File: config.mk
export PLATFORM = ihp-sg13g2
export DESIGN_NAME = mem_port_arbiter
export DESIGN_NICKNAME = d
export VERILOG_FILES = /design/src/rtl/mem_port_arbiter.sv
export SDC_FILE = /design/constraint.sdc
export NUM_CORES = 1
export LEC_CHECK = 0
export BUFFER_PORTS_ARGS = -buffer_cell sg13g2_buf_1
export CAP_MARGIN = 40
export CORE_AREA = 17 17 262 265
export CTS_CLUSTER_DIAMETER = 120
export DETAILED_ROUTE_END_ITERATION = 12
export DIE_AREA = 0 0 279 282
export PLACE_DENSITY = 0.67
export SYNTH_ARGS = -nofsm -noshare
export SYNTH_HDL_FRONTEND = slang
export SYNTH_SLANG_ARGS = --single-unit
File: constraint.sdc
create_clock -name clk -period 2 [get_ports clk]
set_clock_uncertainty 0.2 [all_clocks]
set_input_delay 0.3 -clock clk [delete_from_list [all_inputs] [get_ports clk]]
set_output_delay 0.3 -clock clk [all_outputs]
set_load 0.02 [all_outputs]
File: src/rtl/mem_port_arbiter.sv
// Two-requester round-robin arbiter for the single-port vector data memory,
// with optional bus locking bounded by MAX_LOCK and a registered read response.
module mem_port_arbiter #(
  parameter int ADDRESS_WIDTH = 32,
  parameter int DATA_WIDTH    = 114,
  parameter int MAX_LOCK      = 16
) (
  input  logic                     clk,
  input  logic                     reset_n,
  input  logic                     req0_valid,
  input  logic                     req0_we,
  input  logic                     req0_lock,
  input  logic [ADDRESS_WIDTH-1:0] req0_addr,
  input  logic [DATA_WIDTH-1:0]    req0_wdata,
  output logic                     req0_ready,
  output logic                     rsp0_valid,
  output logic [DATA_WIDTH-1:0]    rsp0_data,
  input  logic                     req1_valid,
  input  logic                     req1_we,
  input  logic                     req1_lock,
  input  logic [ADDRESS_WIDTH-1:0] req1_addr,
  input  logic [DATA_WIDTH-1:0]    req1_wdata,
  output logic                     req1_ready,
  output logic                     rsp1_valid,
  output logic [DATA_WIDTH-1:0]    rsp1_data,
  output logic                     mem_we,
  output logic [ADDRESS_WIDTH-1:0] mem_read_addr,
  output logic [ADDRESS_WIDTH-1:0] mem_write_addr,
  output logic [DATA_WIDTH-1:0]    mem_wdata,
  input  logic [DATA_WIDTH-1:0]    mem_rdata
);

  localparam int CNT_W = $clog2(MAX_LOCK + 1);
  localparam logic [CNT_W-1:0] CNT_MAX = CNT_W'(MAX_LOCK);

  logic                  last_q, last_d;
  logic                  owner_q, owner_d;
  logic                  owner_vld_q, owner_vld_d;
  logic [CNT_W-1:0]      lock_cnt_q, lock_cnt_d;
  logic                  rsp0_vld_q, rsp0_vld_d;
  logic                  rsp1_vld_q, rsp1_vld_d;
  logic [DATA_WIDTH-1:0] rsp0_data_q, rsp0_data_d;
  logic [DATA_WIDTH-1:0] rsp1_data_q, rsp1_data_d;

  logic                     owner_req_vld;
  logic                     lock_held;
  logic                     gnt_vld;
  logic                     gnt_sel;
  logic                     gnt_we;
  logic                     gnt_lock;
  logic                     other_vld;
  logic [ADDRESS_WIDTH-1:0] gnt_addr;
  logic [DATA_WIDTH-1:0]    gnt_wdata;

  // A lock only counts while its owner is still requesting; an owner that drops
  // valid releases the bus in the same cycle, so a lone requester always wins.
  always_comb begin
    owner_req_vld = owner_q ? req1_valid : req0_valid;
    lock_held     = owner_vld_q & owner_req_vld;
    gnt_vld       = reset_n & (req0_valid | req1_valid);
    gnt_sel       = req1_valid;
    if (req0_valid & req1_valid) begin
      if (lock_held) begin
        gnt_sel = (lock_cnt_q == CNT_MAX) ? ~owner_q : owner_q;
      end else begin
        gnt_sel = ~last_q;
      end
    end
    gnt_we    = gnt_sel ? req1_we    : req0_we;
    gnt_lock  = gnt_sel ? req1_lock  : req0_lock;
    gnt_addr  = gnt_sel ? req1_addr  : req0_addr;
    gnt_wdata = gnt_sel ? req1_wdata : req0_wdata;
    other_vld = gnt_sel ? req0_valid : req1_valid;
  end

  assign req0_ready     = gnt_vld & ~gnt_sel;
  assign req1_ready     = gnt_vld &  gnt_sel;
  assign mem_we         = gnt_vld & gnt_we;
  assign mem_read_addr  = gnt_vld ? gnt_addr  : '0;
  assign mem_write_addr = gnt_vld ? gnt_addr  : '0;
  assign mem_wdata      = gnt_vld ? gnt_wdata : '0;

  always_comb begin
    last_d      = last_q;
    owner_d     = owner_q;
    owner_vld_d = 1'b0;
    lock_cnt_d  = '0;
    rsp0_vld_d  = 1'b0;
    rsp1_vld_d  = 1'b0;
    rsp0_data_d = rsp0_data_q;
    rsp1_data_d = rsp1_data_q;
    if (gnt_vld) begin
      last_d = gnt_sel;
      if (gnt_lock) begin
        owner_d     = gnt_sel;
        owner_vld_d = 1'b1;
      end
      // Count only contested grants that keep the same owner locked.
      if (lock_held && (gnt_sel == owner_q) && gnt_lock && other_vld) begin
        lock_cnt_d = (lock_cnt_q == CNT_MAX) ? CNT_MAX : lock_cnt_q + CNT_W'(1);
      end
      if (!gnt_we) begin
        if (gnt_sel) begin
          rsp1_vld_d  = 1'b1;
          rsp1_data_d = mem_rdata;
        end else begin
          rsp0_vld_d  = 1'b1;
          rsp0_data_d = mem_rdata;
        end
      end
    end
  end

  always_ff @(posedge clk or negedge reset_n) begin
    if (!reset_n) begin
      last_q      <= 1'b1;
      owner_q     <= 1'b0;
      owner_vld_q <= 1'b0;
      lock_cnt_q  <= '0;
      rsp0_vld_q  <= 1'b0;
      rsp1_vld_q  <= 1'b0;
      rsp0_data_q <= '0;
      rsp1_data_q <= '0;
    end else begin
      last_q      <= last_d;
      owner_q     <= owner_d;
      owner_vld_q <= owner_vld_d;
      lock_cnt_q  <= lock_cnt_d;
      rsp0_vld_q  <= rsp0_vld_d;
      rsp1_vld_q  <= rsp1_vld_d;
      rsp0_data_q <= rsp0_data_d;
      rsp1_data_q <= rsp1_data_d;
    end
  end

  assign rsp0_valid = rsp0_vld_q;
  assign rsp1_valid = rsp1_vld_q;
  assign rsp0_data  = rsp0_data_q;
  assign rsp1_data  = rsp1_data_q;

endmodule

# Word-level counts from Yosys, hierarchy flattened
# Index checks and enable logic that the tools add are counted.
# Widths: inputs -> output; s select.
word_totals:
  inputBits: 414
  memories: 0
  wordCells: 50
  mem_bits_ro: 0
  register_bits: 238
  mem_bits_rw: 0
  out_inout_bits: 411
  latchBits: 0
classes:
  shifts: 0
  mux: 22
  n_addsub: 1
  div: 0
  n_bitwise: 11
  eq_ne: 2
  n_mul: 0
  order_cmp: 0
  n_reduce_logical: 6
op_table:
  columns: ["op", "count"]
  rows:
  - ["$mux 114", 2]
  - ["$mux 32", 2]
  - ["$mux 1", 15]
  - ["$mux 5", 3]
  - ["$and 1x1->1", 6]
  - ["$reduce_and 3->1", 2]
  - ["$add 5x1->5 const B", 1]
  - ["$eq 5x5->1 const B", 1]
  - ["$not 1->1", 4]
  - ["$logic_and 1x1->1", 3]
  - ["$reduce_and 2->1", 1]
  - ["$eq 1x1->1", 1]
  - ["$or 1x1->1", 1]

# Logic depth before layout (Yosys ltp)
# Gate-level depths: netlist of run 1.
logic_depth:
  depth_word: 10
  ltp_mapped: 12

# Worst setup path before layout of run 1
# OpenSTA, ideal clock, no wires.
synth_timing:
  path_kind: "input-to-output"
  start: "input req1_valid"
  end: "output mem_write_addr[15]"
  stages: 12
  setup_slack_ns: -0.006
  arrival_time_ns: 1.506
  path_cell_list: "buf_2 nand2_1 nor3_1 a221oi_1 buf_2 buf_8 nand2b_1 buf_2 buf_8 buf_8 o21ai_1 buf_1"
synth_between:
  elab_chain_cells: 6
synth_lines:
  columns: ["element", "line_no", "source"]
  rows:
  - ["start, declared", "18", "input logic req1_valid,"]
  - ["$mux 1", "58", "owner_req_vld = owner_q ? req1_valid : req0_valid;"]
  - ["$and 1x1->1", "59", "lock_held = owner_vld_q & owner_req_vld;"]
  - ["$mux 1", "63", "if (lock_held) begin"]
  - ["$mux 1", "62", "if (req0_valid & req1_valid) begin"]
  - ["$mux 32", "71", "gnt_addr = gnt_sel ? req1_addr : req0_addr;"]
  - ["$mux 32 (*)", null, null]
  - ["end, declared", "28", "output logic [ADDRESS_WIDTH-1:0] mem_write_addr,"]
# Every way passes the cells marked *; elsewhere a longest branch is shown, timed or not.

# Worst setup path after layout of run 1
layout_timing:
  start: "register lock_cnt_q[4]"
  end: "output mem_wdata[33]"
layout_between:
  elab_chain_cells: 6
layout_lines:
  columns: ["element", "line_no", "source"]
  rows:
  - ["start, declared", "39", "logic [CNT_W-1:0] lock_cnt_q, lock_cnt_d;"]
  - ["start signal, assigned", "128", "lock_cnt_q <= lock_cnt_d;"]
  - ["$eq 5x5->1", "64", "gnt_sel = (lock_cnt_q == CNT_MAX) ? ~owner_q : owner_q;"]
  - ["$mux 1", "64", null]
  - ["$mux 1", "63", null]
  - ["$mux 1", "62", null]
  - ["$mux 114", "72", "gnt_wdata = gnt_sel ? req1_wdata : req0_wdata;"]
  - ["$mux 114", "81", "assign mem_wdata = gnt_vld ? gnt_wdata : '0;"]
  - ["end, declared", "29", "output logic [DATA_WIDTH-1:0] mem_wdata,"]
# No other way between the ends.

==> results of run 1 <==
power breakdown:
| group | total [W] | internal (W) | switching, W |
|---|---|---|---|
| sequential | 0.00856 | 0.00807 | 0.000492 |
| combinational | 0.00413 | 0.00183 | 0.00230 |
| clock | 0.00412 | 0.00273 | 0.00139 |
| total | 0.0168 | 0.0126 | 0.00418 |
layout make-up:
cell class | instances | area, um2 | area share
multi-input cells | 565 | 7270 | 0.223
repair buffers | 1115 | 11100 | 0.340
clock buffers | 42 | 1710 | 0.0525
inverters | 150 | 827 | 0.0254
clock inverters | 1 | 10.9 | 0.000334
flip-flops and latches | 238 | 11700 | 0.358
metrics by stage:
step	power [W]	instances	cell area [um2]	hold slack, ps	TNS [ps]
finish	0.0168	2111	32500	20.4	-23200
global route	0.0173	2111	32500	-11.2	-46860
CTS	0.0167	2102	31900	0.299	-14640
detailed placement	0.0122	1968	27600	107	-751
global placement	0.0122	1968	27600	106	-449
floorplan	0.0105	1064	21100	92.0	0
final timing paths:
check                      slack [ps]                   endpoint                       from
min                                20  rsp1_data[17]$_DFFE_PN0P_              mem_rdata[17]
min in group asynchronous         260         last_q$_DFFE_PN1P_                    reset_n
max reg2reg                        30  rsp0_data[21]$_DFFE_PN0P_    lock_cnt_q[4]$_DFF_PN0_
max in group asynchronous         380   rsp1_data[3]$_DFFE_PN0P_                    reset_n
max                              -210              mem_wdata[33]    lock_cnt_q[4]$_DFF_PN0_
min reg2reg                       110  rsp1_data[14]$_DFFE_PN0P_  rsp1_data[14]$_DFFE_PN0P_
synth_stat cells (all sizes together):
library cell	count	share of area
a221oi	1	0.00069
nand3	150	0.065
nand2	4	0.0014
xnor2	2	0.0014
nand3b	2	0.0012
inv	150	0.039
and2	2	0.00086
dfrbpq	238	0.55
nand4	3	0.0015
mux2	229	0.20
nand2b	4	0.0017
a21o	1	0.00060
a21oi	4	0.0017
nor2	5	0.0017
or3	1	0.00060
o21ai	149	0.064
and3	1	0.00060
nor3	2	0.00086
buf	111	0.065
nor2b	3	0.0013
xor2	2	0.0014
sequential cells by signal, summed over array words and instances (netlist names):
| name | count |
|---|---|
| rsp0_valid | 1 |
| rsp1_valid | 1 |
| rsp0_data | 114 |
| owner_q | 1 |
| last_q | 1 |
| rsp1_data | 114 |
| owner_vld_q | 1 |
| lock_cnt_q | 5 |
kinds of logic after synthesis:
group / after synthesis / share of synthesized area
AO/OA/AOI/OAI: 155 / 0.0671
XOR/XNOR: 4 / 0.00275
buffers and inverters: 261 / 0.104
flip-flops: 238 / 0.553
multiplexers: 229 / 0.197
AND/OR/NAND/NOR: 177 / 0.0763
metal layers:
metal | track usage | wire [um] | part of all wire
Metal5 | 0.00793 | 1680 | 0.019
Metal4 | 0.0135 | 5500 | 0.063
Metal3 | 0.237 | 41500 | 0.48
Metal2 | 0.291 | 38400 | 0.44
what timing repair did:
item / CTS / global route
hold buffers: 57 / 10
setup endpoints to repair: 181 / 265
hold endpoints to repair: 87 / 15
setup buffers: 34 / 6
gates resized for setup: 295 / 47
pin swaps: 41 / 33
cloned: 0 / 0
==> metrics.yaml, run 1 <==
ant_nets: 0
rows: 65
areaGrowthSynthToFinish_pct: 54.3
cp_data_arrival_time_ps: 1710
final_common_cell: "buf_1"
viasPerCell: 6.04
setup_violations: 178
drt_iter0_markers: 1074
crit_family: "buffers and inverters"
path_class: "flop to primary output"
nets: 2524
crit_buf_inv: 6
portBuffers: 824
yosysWarnings: 1
hold_depth: 2
crit_path_max_incr_delay_ps: 200
leakagePower_nw: 2020
cp_slowest_cell: "a221oi_1"
clock.fmax_mhz: 453
tapCellCount: 0
finalMaxSlewViolations: 0
utilization: 0.542
cts_buffer_depth: 3
rsz0062_at_grt: "yes"
drc: 0
cts.sinks: 238
vias: 12700
hold_path_class: "input pin to flop"
yosysUniqueCellTypes: 25
fp.dieH_um: 282
dieWidth_um: 279
synth_area_per_cell_um2: 19.8
slew_headroom: 0.901
clockRootBuffer: "buf_8"
hpwl_um: 72900
globalplace.congestion: 0.791
outcome: "finished with violations"
endpoint_kind: "primary output"
finalCritPeriodShare: 1.10
dieArea_um2: 78700
crit_fanout: 8
syn_area_um2: 21100
antenna_found_initial: 1
path_clk_slew_ps: 30
crit_required_ps: 1500
layout_min_cycle_time_ps: 2210
drive_above_1_share: 0.170
drv_cap: 0
initial_core_util: 0.351
clk_latency_ps: 280
syn-num-nets: 1478
pre_cts_ws_ps: -54.2
worstPathCellList: "nor2b_2 > and2_1 > buf_1 > a221oi_1 > buf_2 > buf_8 > buf_16 > buf_16 > nand3_1 > o21ai_1 > buf_2"
n_fill_cell: 3151
grt_pass1_vias: 12900
drv_fanout: 0
n_antenna_cell: 0
path_depth: 11
cts_buffers: 40
cp-start-kind: "flop"
violations: "negative setup slack"
mostFrequentLayoutCells: "buf_1 (744), dfrbpq_1 (235), mux2_1 (229)"
grt_use_total: 0.136
grt_pass1_wl_um: 116000
wirelength_um: 87100
wire_per_inst_um: 41.2
setup_slack_ps: -207
gr-total-overflow: 0
core_um2: 60000
cts_tree: "built"
synth-seq-area-share: 0.553
netlist_instances: 1064
grt_max_degree: 9
hold_viol: 0
detail_route.first_pass.iterations: 5
power_density_nw_per_um2: 516
r2r_cells: 12
synth-seq-cells: 238
max_slew.worst_pin.slew_ps: 248
pin_count: 825
cts_max_level: 3
irDropWorstVdd_v: 0.00671
(Power assumes the default switching activity.)
==> run 2, diff against run 1 <==
BUFFER_PORTS_ARGS = -buffer_cell sg13g2_buf_4   (was -buffer_cell sg13g2_buf_1)
==> metrics.yaml, run 2 (synthesis results as in run 1) <==
grt_pass1_vias: 13200  # was 12900
dieWidth_um: 279  # unchanged
rr_startpoint: "owner_vld_q$_DFF_PN0_"  # was lock_cnt_q[4]$_DFF_PN0_
dieArea_um2: 78700  # unchanged
slew_headroom: 0.890  # was 0.901
fp.dieH_um: 282  # unchanged
final_common_cell: "buf_4"  # was buf_1
power_density_nw_per_um2: 466  # was 516 nW/um2
startpoint: "owner_vld_q$_DFF_PN0_"  # was lock_cnt_q[4]$_DFF_PN0_
clock.fmax_mhz: 468  # was 453 MHz
n_fill_cell: 2707  # was 3151
cp_data_arrival_time_ps: 1640  # was 1710 ps
cts_buffer_depth: 3  # unchanged
crit_required_ps: 1500  # about the same
violations: "negative setup slack"  # unchanged
hold_viol: 0  # unchanged
grt_use_total: 0.150  # was 0.136
setup_slack_ps: -137  # was -207 ps
cp-start-kind: "flop"  # unchanged
clockRootBuffer: "buf_8"  # unchanged
seq_power_share: 0.469  # was 0.509
crit_fanout: 8  # unchanged
initial_core_util: 0.351  # unchanged
setup_violations: 159  # was 178
hpwl_um: 79600  # was 72900 um
mostFrequentLayoutCells: "buf_4 (824), dfrbpq_1 (234), mux2_1 (229)"  # was buf_1 (744), dfrbpq_1 (235), mux2_1 (229)
outcome: "finished with violations"  # unchanged
rows: 65  # unchanged
max_slew.worst_pin.slew_ps: 276  # was 248 ps
ant_nets: 0  # unchanged
pre_cts_ws_ps: -80.8  # was -54.2 ps
rsz0062_at_grt: "yes"  # unchanged
drive_above_1_share: 0.467  # was 0.170
leakagePower_nw: 1800  # was 2020 nW
viasPerCell: 5.89  # was 6.04
dpl_cell_area_um2: 33600  # was 27600 um2
cts.sinks: 238  # unchanged
clk_latency_ps: 290  # was 280 ps
antenna_found_initial: 0  # was 1
endpoint_kind: "primary output"  # unchanged
hp-start: "mem_rdata[113]"  # was mem_rdata[17]
combPwrFrac: 0.308  # was 0.246
irDropWorstVdd_v: 0.00754  # was 0.00671 V
wire_per_inst_um: 43.7  # was 41.2 um
drt_iter0_markers: 1042  # was 1074
nets: 2569  # was 2524
cts_tree: "built"  # unchanged
finalMaxSlewViolations: 0  # unchanged
cts_buffers: 39  # was 40
pin_count: 825  # unchanged
grt_pass1_wl_um: 127000  # was 116000 um
placed_cells: 1973  # was 1968
core_um2: 60000  # unchanged
gr-total-overflow: 0  # unchanged
final_area_um2: 39200  # was 32500 um2
drv_cap: 0  # unchanged
p_switching_w: 0.00441  # was 0.00418 W
switching_share: 0.242  # was 0.249
finalCritPeriodShare: 1.07  # was 1.10
hold_path_class: "input pin to flop"  # unchanged
p_int_w: 0.0139  # was 0.0126 W
drc: 0  # unchanged
drv_fanout: 0  # unchanged
vias: 12700  # about the same
grt_max_degree: 9  # unchanged
portBuffers: 824  # unchanged
layout_min_cycle_time_ps: 2140  # was 2210 ps
cts_max_level: 3  # unchanged
path_clk_slew_ps: 20  # was 30 ps
globalplace.congestion: 0.736  # was 0.791
detail_route.first_pass.iterations: 5  # unchanged
tapCellCount: 0  # unchanged
n_antenna_cell: 0  # unchanged
path_class: "flop to primary output"  # unchanged
p_clk_frac: 0.223  # was 0.245
final_cells: 2156  # was 2111
areaGrowthSynthToFinish_pct: 85.9  # was 54.3%
setup-tns-final_ps: -8370  # was -23200 ps
wirelength_um: 94300  # was 87100 um
## run 2: routing by layer
layer	track usage	share of wire	routed length [um]	up-vias
Metal2	0.329	0.46	43400	6252
Metal4	0.00682	0.041	3880	42
Metal5	0.00321	0.010	989	-
Metal1	-	-	-	5950
Metal3	0.266	0.49	46000	461
## run 2: worst max-delay path, stage by stage (launching register included)
cell	delay (ps)
dfrbpq_2	190
nand2b_1	70
nand3_1	70
a221oi_1	210
buf_2	160
buf_8	110
buf_16	90
buf_16	70
nand3_1	110
o21ai_1	100
buf_4	150
## run 2: final cells by class
cell class | count | area [um2] | area share
clock inverter | 1 | 7.26 | 0.000185
clock buffer | 41 | 1660 | 0.0424
timing repair buffer | 1161 | 17800 | 0.454
sequential | 238 | 11700 | 0.297
multi-input combinational | 565 | 7260 | 0.185
inverter | 150 | 827 | 0.0211
## run 2: through the flow
stage / util / total power (W) / hold WS, ps
floorplan: - / 0.0105 / 92.0
global placement: 0.559 / 0.0135 / 101
detailed placement: 0.559 / 0.0136 / 102
CTS: 0.642 / 0.0181 / 0.191
global route: 0.653 / 0.0188 / 1.56
finish: 0.653 / 0.0183 / 23.3
## run 2: worst paths after layout
path	to	slack, ps	cells after the start
max	mem_wdata[61]	-140	10
min	rsp0_data[113]$_DFFE_PN0P_	20	2
max reg2reg	rsp1_data[30]$_DFFE_PN0P_	170	10
min reg2reg	lock_cnt_q[0]$_DFF_PN0_	90	1
max in group asynchronous	rsp0_data[7]$_DFFE_PN0P_	590	6
min in group asynchronous	lock_cnt_q[2]$_DFF_PN0_	40	1
## run 2: power groups by stage
| stage | logic [W] | registers (W) | clock network, W |
|---|---|---|---|
| 6_report | 0.00563 | 0.00857 | 0.00407 |
| 5_1_grt | 0.00586 | 0.00867 | 0.00426 |
| 4_1_cts | 0.00547 | 0.00856 | 0.00408 |
| 3_5_place_dp | 0.00500 | 0.00859 | 0 |
| 3_3_place_gp | 0.00498 | 0.00857 | 0 |
| 2_1_floorplan | 0.00132 | 0.00918 | 0 |
## run 2: what timing repair did
item,in CTS,in global routing
setup buffers,20,9
endpoints found under the setup margin,180,181
resized for setup,154,47
hold endpoints to repair,189,13
hold buffers,106,8
pin swaps,105,46
==> run 3, diff against run 2 <==
RECOVER_POWER = 25   (was default)
SKIP_CTS_REPAIR_TIMING = 1   (was default)
==> metrics.yaml, run 3 (synthesis results as in run 1) <==
nets: 2580  # was 2569
gr-total-overflow: 0  # unchanged
drv_cap: 0  # unchanged
globalplace.congestion: 0.736  # unchanged
setup_violations: 173  # was 159
dieArea_um2: 78700  # unchanged
violations: "negative setup slack"  # unchanged
leakagePower_nw: 1820  # was 1800 nW
cts_max_level: 3  # unchanged
fp.dieH_um: 282  # unchanged
setup_slack_ps: -197  # was -137 ps
mostFrequentLayoutCells: "buf_4 (763), dfrbpq_1 (234), mux2_1 (229)"  # was buf_4 (824), dfrbpq_1 (234), mux2_1 (229)
cts_buffer_depth: 3  # unchanged
crit_required_ps: 1970  # was 1500 ps
p_total_w: 0.0179  # was 0.0183 W
finalCritPeriodShare: 1.10  # was 1.07
cts_buffers: 39  # unchanged
antenna_found_initial: 0  # unchanged
clockRootBuffer: "buf_8"  # unchanged
detail_route.first_pass.iterations: 5  # unchanged
grt_max_degree: 9  # unchanged
grt_use_total: 0.143  # was 0.150
outcome: "finished with violations"  # unchanged
slew_headroom: 0.884  # was 0.890
clk_latency_ps: 290  # about the same
n_antenna_cell: 0  # unchanged
drv_fanout: 0  # unchanged
n_fill_cell: 2846  # was 2707
max_slew.worst_pin.slew_ps: 290  # was 276 ps
grt_pass1_wl_um: 120000  # was 127000 um
endpoint_kind: "flop"  # was primary output
pre_cts_ws_ps: -80.8  # unchanged
hold_viol: 0  # unchanged
core_um2: 60000  # unchanged
rsz0062_at_grt: "yes"  # unchanged
areaGrowthSynthToFinish_pct: 80.8  # was 85.9%
drc: 0  # unchanged
cts_tree: "built"  # unchanged
tapCellCount: 0  # unchanged
finalMaxSlewViolations: 0  # unchanged
path_class: "flop to flop"  # was flop to primary output
regArea_um2: 11700  # unchanged
pin_count: 825  # unchanged
wire_per_inst_um: 43.1  # was 43.7 um
cp-start-kind: "flop"  # unchanged
path_clk_slew_ps: 20  # about the same
ant_nets: 0  # unchanged
portBuffers: 824  # unchanged
hold_path_class: "input pin to flop"  # unchanged
vias: 12700  # about the same
drt_iter0_markers: 897  # was 1042
irDropWorstVdd_v: 0.0156  # was 0.00754 V
hpwl_um: 79600  # unchanged
rows: 65  # unchanged
viasPerCell: 5.85  # was 5.89
initial_core_util: 0.351  # unchanged
drive_above_1_share: 0.425  # was 0.467
cts.sinks: 238  # unchanged
final_common_cell: "buf_4"  # unchanged
cp_data_arrival_time_ps: 2170  # was 1640 ps
clock.fmax_mhz: 455  # was 468 MHz
multi_input_area_um2: 7260  # unchanged
power_density_nw_per_um2: 468  # was 466 nW/um2
crit_fanout: 3  # was 8
grt_pass1_vias: 12500  # was 13200
dieWidth_um: 279  # unchanged
wirelength_um: 93400  # was 94300 um
layout_min_cycle_time_ps: 2200  # was 2140 ps
==> run 3: cell type report <==
class / count / area share
inverter: 150 / 0.0216
sequential: 238 / 0.306
clock inverter: 1 / 0.000190
clock buffer: 41 / 0.0436
multi-input combinational: 565 / 0.191
timing repair buffer: 1172 / 0.438
==> run 3: worst max-delay path, cell delays in order, from the launching register on <==
cell and delay [ps]:
dfrbpq_2 190, nor2b_2 140, and2_1 130, buf_1 80, buf_1 60, buf_1 60
buf_1 70, buf_1 70, buf_1 70, buf_1 60, buf_1 60, buf_1 60
buf_1 70, buf_1 60, buf_1 70, buf_1 70, buf_1 60, buf_1 60
buf_1 60, buf_1 60, buf_1 70, buf_1 70, buf_1 70, buf_1 70
nor3_1 40
==> run 3: path summary, 6_finish.rpt <==
| path | startpoint | endpoint | slack [ps] | cells after the start |
|---|---|---|---|---|
| max reg2reg | lock_cnt_q[4]$_DFF_PN0_ | lock_cnt_q[0]$_DFF_PN0_ | -200 | 24 |
| min | mem_rdata[113] | rsp0_data[113]$_DFFE_PN0P_ | 20 | 2 |
| max | lock_cnt_q[4]$_DFF_PN0_ | lock_cnt_q[0]$_DFF_PN0_ | -200 | 24 |
| max in group asynchronous | reset_n | rsp0_data[7]$_DFFE_PN0P_ | 430 | 6 |
| min in group asynchronous | reset_n | lock_cnt_q[2]$_DFF_PN0_ | 40 | 1 |
| min reg2reg | last_q$_DFFE_PN1P_ | last_q$_DFFE_PN1P_ | 110 | 1 |
==> run 3: stage by stage <==
step	cell area, um2	hold slack [ps]	setup TNS, ps	util	std cells
CTS	35200	-24.9	-32090	0.587	2015
detailed placement	33600	102	-580	0.559	1973
global placement	33500	101	0	0.559	1971
floorplan	21100	92.0	0	-	1064
global route	38100	1.16	-35880	0.635	2167
finish	38100	23.2	-13380	0.635	2167
==> run 3: power breakdown <==
part	switching (W)	total [W]	internal, W
logic	0.00247	0.00525	0.00279
registers	0.000476	0.00855	0.00807
clock network	0.00141	0.00406	0.00265
==> run 3: layer usage <==
metal	wire [um]	global-route usage
Metal2	42600	0.306
Metal3	46100	0.260
Metal4	3910	0.00639
Metal5	803	0.00454
